## src/rtl/serial_subtractor.sv

```systemverilog
// Bit-serial two's-complement subtractor: A - B computed LSB first as A + ~B + 1
// through one full-adder cell, with start/busy/done handshake and NZCV flags.
module serial_subtractor #(
  parameter int unsigned WIDTH = 64
) (
  input  logic             clk,
  input  logic             reset,
  input  logic             start,
  input  logic [WIDTH-1:0] A,
  input  logic [WIDTH-1:0] B,
  output logic             busy,
  output logic             done,
  output logic [WIDTH-1:0] diff,
  output logic             negative,
  output logic             zero,
  output logic             carry,
  output logic             overflow
);

  localparam int unsigned CW = $clog2(WIDTH);
  localparam logic [CW-1:0] LAST = CW'(WIDTH - 1);

  typedef enum logic [1:0] {IDLE, BUSY, DONE} state_t;

  state_t           state_q, state_d;
  logic [WIDTH-1:0] a_sr, nb_sr;
  logic [WIDTH-2:0] res_part;
  logic [WIDTH-1:0] res_next;
  logic [CW-1:0]    cnt;
  logic             c_q, c_next, s;
  logic             accept, step, last;

  // Single full-adder cell; the new sum bit enters the result from the MSB side.
  assign s        = a_sr[0] ^ nb_sr[0] ^ c_q;
  assign c_next   = (a_sr[0] & nb_sr[0]) | (a_sr[0] & c_q) | (nb_sr[0] & c_q);
  assign res_next = {s, res_part};

  always_ff @(posedge clk) begin
    if (reset) state_q <= IDLE;
    else       state_q <= state_d;
  end

  always_comb begin
    state_d = state_q;
    accept  = 1'b0;
    step    = 1'b0;
    last    = 1'b0;
    case (state_q)
      IDLE: begin
        if (start) begin
          accept  = 1'b1;
          state_d = BUSY;
        end
      end
      BUSY: begin
        step = 1'b1;
        if (cnt == LAST) begin
          last    = 1'b1;
          state_d = DONE;
        end
      end
      DONE: begin
        if (start) begin
          accept  = 1'b1;
          state_d = BUSY;
        end else begin
          state_d = IDLE;
        end
      end
      default: state_d = IDLE;
    endcase
  end

  always_ff @(posedge clk) begin
    if (reset) begin
      a_sr     <= '0;
      nb_sr    <= '0;
      res_part <= '0;
      cnt      <= '0;
      c_q      <= 1'b0;
      busy     <= 1'b0;
      done     <= 1'b0;
      diff     <= '0;
      negative <= 1'b0;
      zero     <= 1'b0;
      carry    <= 1'b0;
      overflow <= 1'b0;
    end else begin
      busy <= (state_d == BUSY);
      done <= (state_d == DONE);
      if (accept) begin
        a_sr  <= A;
        nb_sr <= ~B;
        c_q   <= 1'b1;
        cnt   <= '0;
      end else if (step) begin
        a_sr     <= a_sr >> 1;
        nb_sr    <= nb_sr >> 1;
        c_q      <= c_next;
        cnt      <= cnt + CW'(1);
        res_part <= res_next[WIDTH-1:1];
      end
      // On the final bit the MSB operand bits are still at position 0 of the shifters.
      if (last) begin
        diff     <= res_next;
        negative <= s;
        zero     <= (res_next == '0);
        carry    <= c_next;
        overflow <= (a_sr[0] == nb_sr[0]) && (s != a_sr[0]);
      end
    end
  end

endmodule

```

## config.mk

```make
export PLATFORM = ihp-sg13g2
export DESIGN_NAME = serial_subtractor
export DESIGN_NICKNAME = d
export VERILOG_FILES = /design/src/rtl/serial_subtractor.sv
export SDC_FILE = /design/constraint.sdc
export NUM_CORES = 1
export LEC_CHECK = 0
export BUFFER_PORTS_ARGS = -buffer_cell sg13g2_buf_4
export CAP_MARGIN = 20
export CORE_MARGIN = 35
export CORE_UTILIZATION = 35
export DETAILED_ROUTE_END_ITERATION = 8
export SLEW_MARGIN = 20
export SYNTH_ARGS = -nofsm -noshare
export SYNTH_HDL_FRONTEND = slang
export SYNTH_SLANG_ARGS = --single-unit
```

## constraint.sdc

```tcl
create_clock -name clk -period 0.9 [get_ports clk]
set_input_delay 0 -clock clk [delete_from_list [all_inputs] [get_ports clk]]
set_output_delay 0 -clock clk [all_outputs]
set_load 0.01 [all_outputs]
```

==> key figures <==
Cells and area
  – Synth-to-layout area growth: 74.89%
  – Commonest non-fill, non-tap cell in the layout: tiehi
  – Post-layout util: 62.29%
  – Area of the multi-input gates: 10,980 µm²
  – Diodes inserted: 0
  – Non-filler instance count after layout: 2,186
  – Design Area, Final: 39,310 µm²
  – Commonest cells after routing, fill and taps aside: tiehi, dfrbpq_1, buf_4
  – Nets@finish: 2,312
  – # fillers: 2,873
  – Share of layout cells above drive strength 1: 44.37%
  – Register area: 13,090 µm²

Yosys
  – Netlist cell types: 27
  – Post-Synthesis Cells: 1,333
  – Simple-gate share of the synthesized area: 21.29%
  – Portion of netlist area occupied by mux cells: 4.924%
  – Mean post-synth cell area: 16.86 µm²
  – Top_reg_cell synth: dfrbpq_1
  – Post-synthesis xor/xnor area fraction: 0.5166%
  – Yosys reg bits: 267
  – Largest family of logic cells by synthesized area: simple AND/OR/NAND/NOR gates
  – Post-Syn Area: 22,480 µm²
  – Compound-Gate Fraction of Synth Area: 10.66%
  – Yosys warns: 1
  – Sequential share of the synthesized area: 58.19%

CTS
  – Worst-path clk slew: 30 ps
  – Clock latency on the worst-skew pair: 310 ps
  – CTS buffer count: 43
  – Clock Path Buffers: 3
  – CTS tree: built
  – Number of clock sinks: 267
  – Clock Tree Root: buf_8
  – H-tree levels: 3

GRT
  – Metal2 Resource Use GR: 18.78%
  – GR peak layer: Metal2
  – Overall routing resource usage: 7.144%
  – Grt Metal4 use: 0.1139%
  – Metal3 usage: 10.51%
  – Antenna violations before repair: 0
  – Largest net degree at the start of global routing: 9
  – Final global-route overflow total: 0
  – First-pass GRT wire length: 87,900 µm
  – Vias in the first global route: 12,290

Pwr
  – Total power: 31.83 mW
  – Peak VDD IR: 18.55 mV
  – Sw frac: 17.37%
  – Sequential Power Share: 53.0%
  – Logic pwr share: 12.5%
  – Clock Power Share: 34.6%
  – Power Internal: 26.30 mW
  – Pleak: 1932 nW
  – Net switching power: 5.531 mW
  – Power per Cell Area: 809.7 nW/µm²

Hold path
  – Worst Hold Depth: 5
  – Hold WC Path Type: input pin to flop
  – Hold path endpoint: a_sr[62]
  – Hold_sp: start

Setup path
  – Worst Path Arrival: 1290 ps
  – Crit Path Category: flop to flop
  – R2r startpoint: cnt[4]
  – Reg2reg setup slack: -200 ps
  – Worst EP required: 1090 ps
  – Worst r2r dst: zero
  – Critical Path Sink Type: flop
  – R2r worst-path depth: 6
  – Worst Path Max Fanout: 7
  – Crit path launch type: flop

Detailed routing
  – Metal4 wire length: 1497 µm
  – WL Metal2: 35,580 µm
  – Via count: 11,570
  – WL final: 60,730 µm
  – Vias per inst: 5.293
  – WL Metal3: 23,650 µm
  – Final ANT Viol Nets: 0
  – Wire per inst: 27.78 µm
  – First drt pass iteration count: 5
  – Initial DRC Count: 578
  – DR DRC count: 0

Timing
  – Max-fanout violation count: 0
  – Pins Over Slew Limit: 0
  – Hold WS: 74.06 ps
  – RSZ-0062 raised after global routing: yes
  – Max Freq: 910.5 MHz
  – Clock Skew: 10.38 ps
  – Final Cycle Share: 122.0%
  – Relative slew slack: 90.38%
  – Actual slew at the worst max-slew pin: 241.3 ps
  – Final Hold Fails: 0
  – Setup WS post-layout: -198.3 ps
  – Final min period: 1098 ps
  – Setup TNS: -28,750 ps
  – Setup violators final: 255

Place
  – Placement Setup Slack: -312.1 ps
  – Placed Cells: 1,975
  – Port bufs: 200
  – Placed inst area: 29,440 µm²
  – Hpwl dp: 41,840 µm
  – GP Congestion: 0.5375

Floorplanning
  – IO Count: 201
  – Die ar.: 104,600 µm²
  – Row count: 66
  – Core area: 63,110 µm²
  – Die X: 323.4 µm
  – Initial Util: 35.62%
  – Die Ht: 323.4 µm
  – N_taps: 0

Flow run
  – Max-Cap Viols: 0

Status
  – Violated checks: setup timing
  – Outcome: complete, but fails checks
how the worst max path moves through the flow:
stage / to / startpoint / depth (start not counted)
floorplan: zero / cnt[4] / 6
global placement: zero / state_q[1] / 6
detailed placement: diff[43] / state_q[1] / 7
CTS: diff[25] / cnt[2] / 7
global route: diff[4] / cnt[4] / 7
finish: zero / cnt[4] / 6
flip-flops by register name, summed over array words and instances, names as in the netlist:
signal and flops:
nb_sr 64, cnt 6, res_part 63, c_q 1
state_q 2, carry 1, a_sr 64, zero 1
diff 64, overflow 1
power by group through the flow:
stage	registers [mW]	logic, mW	clock network [mW]
global route	16.9	4.22	11.6
detailed placement	17.0	2.16	0
CTS	16.8	3.40	11.2
finish	16.9	3.97	11.0
global placement	16.9	2.12	0
floorplan	16.9	1.23	0
final cells by class:
type | count | area share, %
Sequential cell | 267 | 33.29
Timing Repair Buffer | 641 | 28.50
Multi-Input combinational cell | 955 | 27.93
Clock buffer | 50 | 5.271
Tie cell | 267 | 4.929
Inverter | 6 | 0.08308
cell usage after synthesis (2+ instances only):
cell,n,share of area (%)
nor2b_1,2,0.081
nand2_1,259,8.4
buf_8,7,0.73
mux2_1,61,4.9
buf_2,34,1.4
nor3_1,75,3.0
nand2b_1,2,0.081
buf_1,60,1.9
nor2_1,256,8.3
xor2_1,2,0.13
a22oi_1,3,0.14
and2_1,2,0.081
buf_4,3,0.19
nand4_1,6,0.29
nor4_1,18,0.87
a21oi_1,191,7.7
a221oi_1,2,0.13
dfrbpq_1,267,58
xnor2_1,6,0.39
o21ai_1,65,2.6
inv_1,6,0.15
worst max-delay path, stage by stage, from the launching register on:
cell	delay, ps
dfrbpq_2	180
nand4_1	190
or3_1	220
buf_8	120
buf_8	90
and3_1	80
a21o_1	100
routing by layer:
| layer | part of all wire, % | vias to the layer above |
|---|---|---|
| Metal5 | 0 | - |
| Metal3 | 39 | 182 |
| Metal1 | - | 6119 |
| Metal2 | 59 | 5269 |
| Metal4 | 2.5 | 0 |
cell families (layout without fill, tap and decap cells):
kind of cell           count (synthesis)  after routing
AND/OR/NAND/NOR                      624            624
flip-flops                           267            267
AO/OA/AOI/OAI                        262            262
buffers and inverters                110            697
multiplexers                          61             61
XOR/XNOR                               8              8
other                                  1            267
repair_timing:
action / 4_1_cts / 5_1_grt
endpoints found under the setup margin: 266 / 269
setup buffers: 34 / 19
pin swaps: 170 / 131
hold buffers: 128 / 1
gates resized for setup: 490 / 334
hold endpoints to repair: 130 / 2
Power figures use the tool's default switching activity.
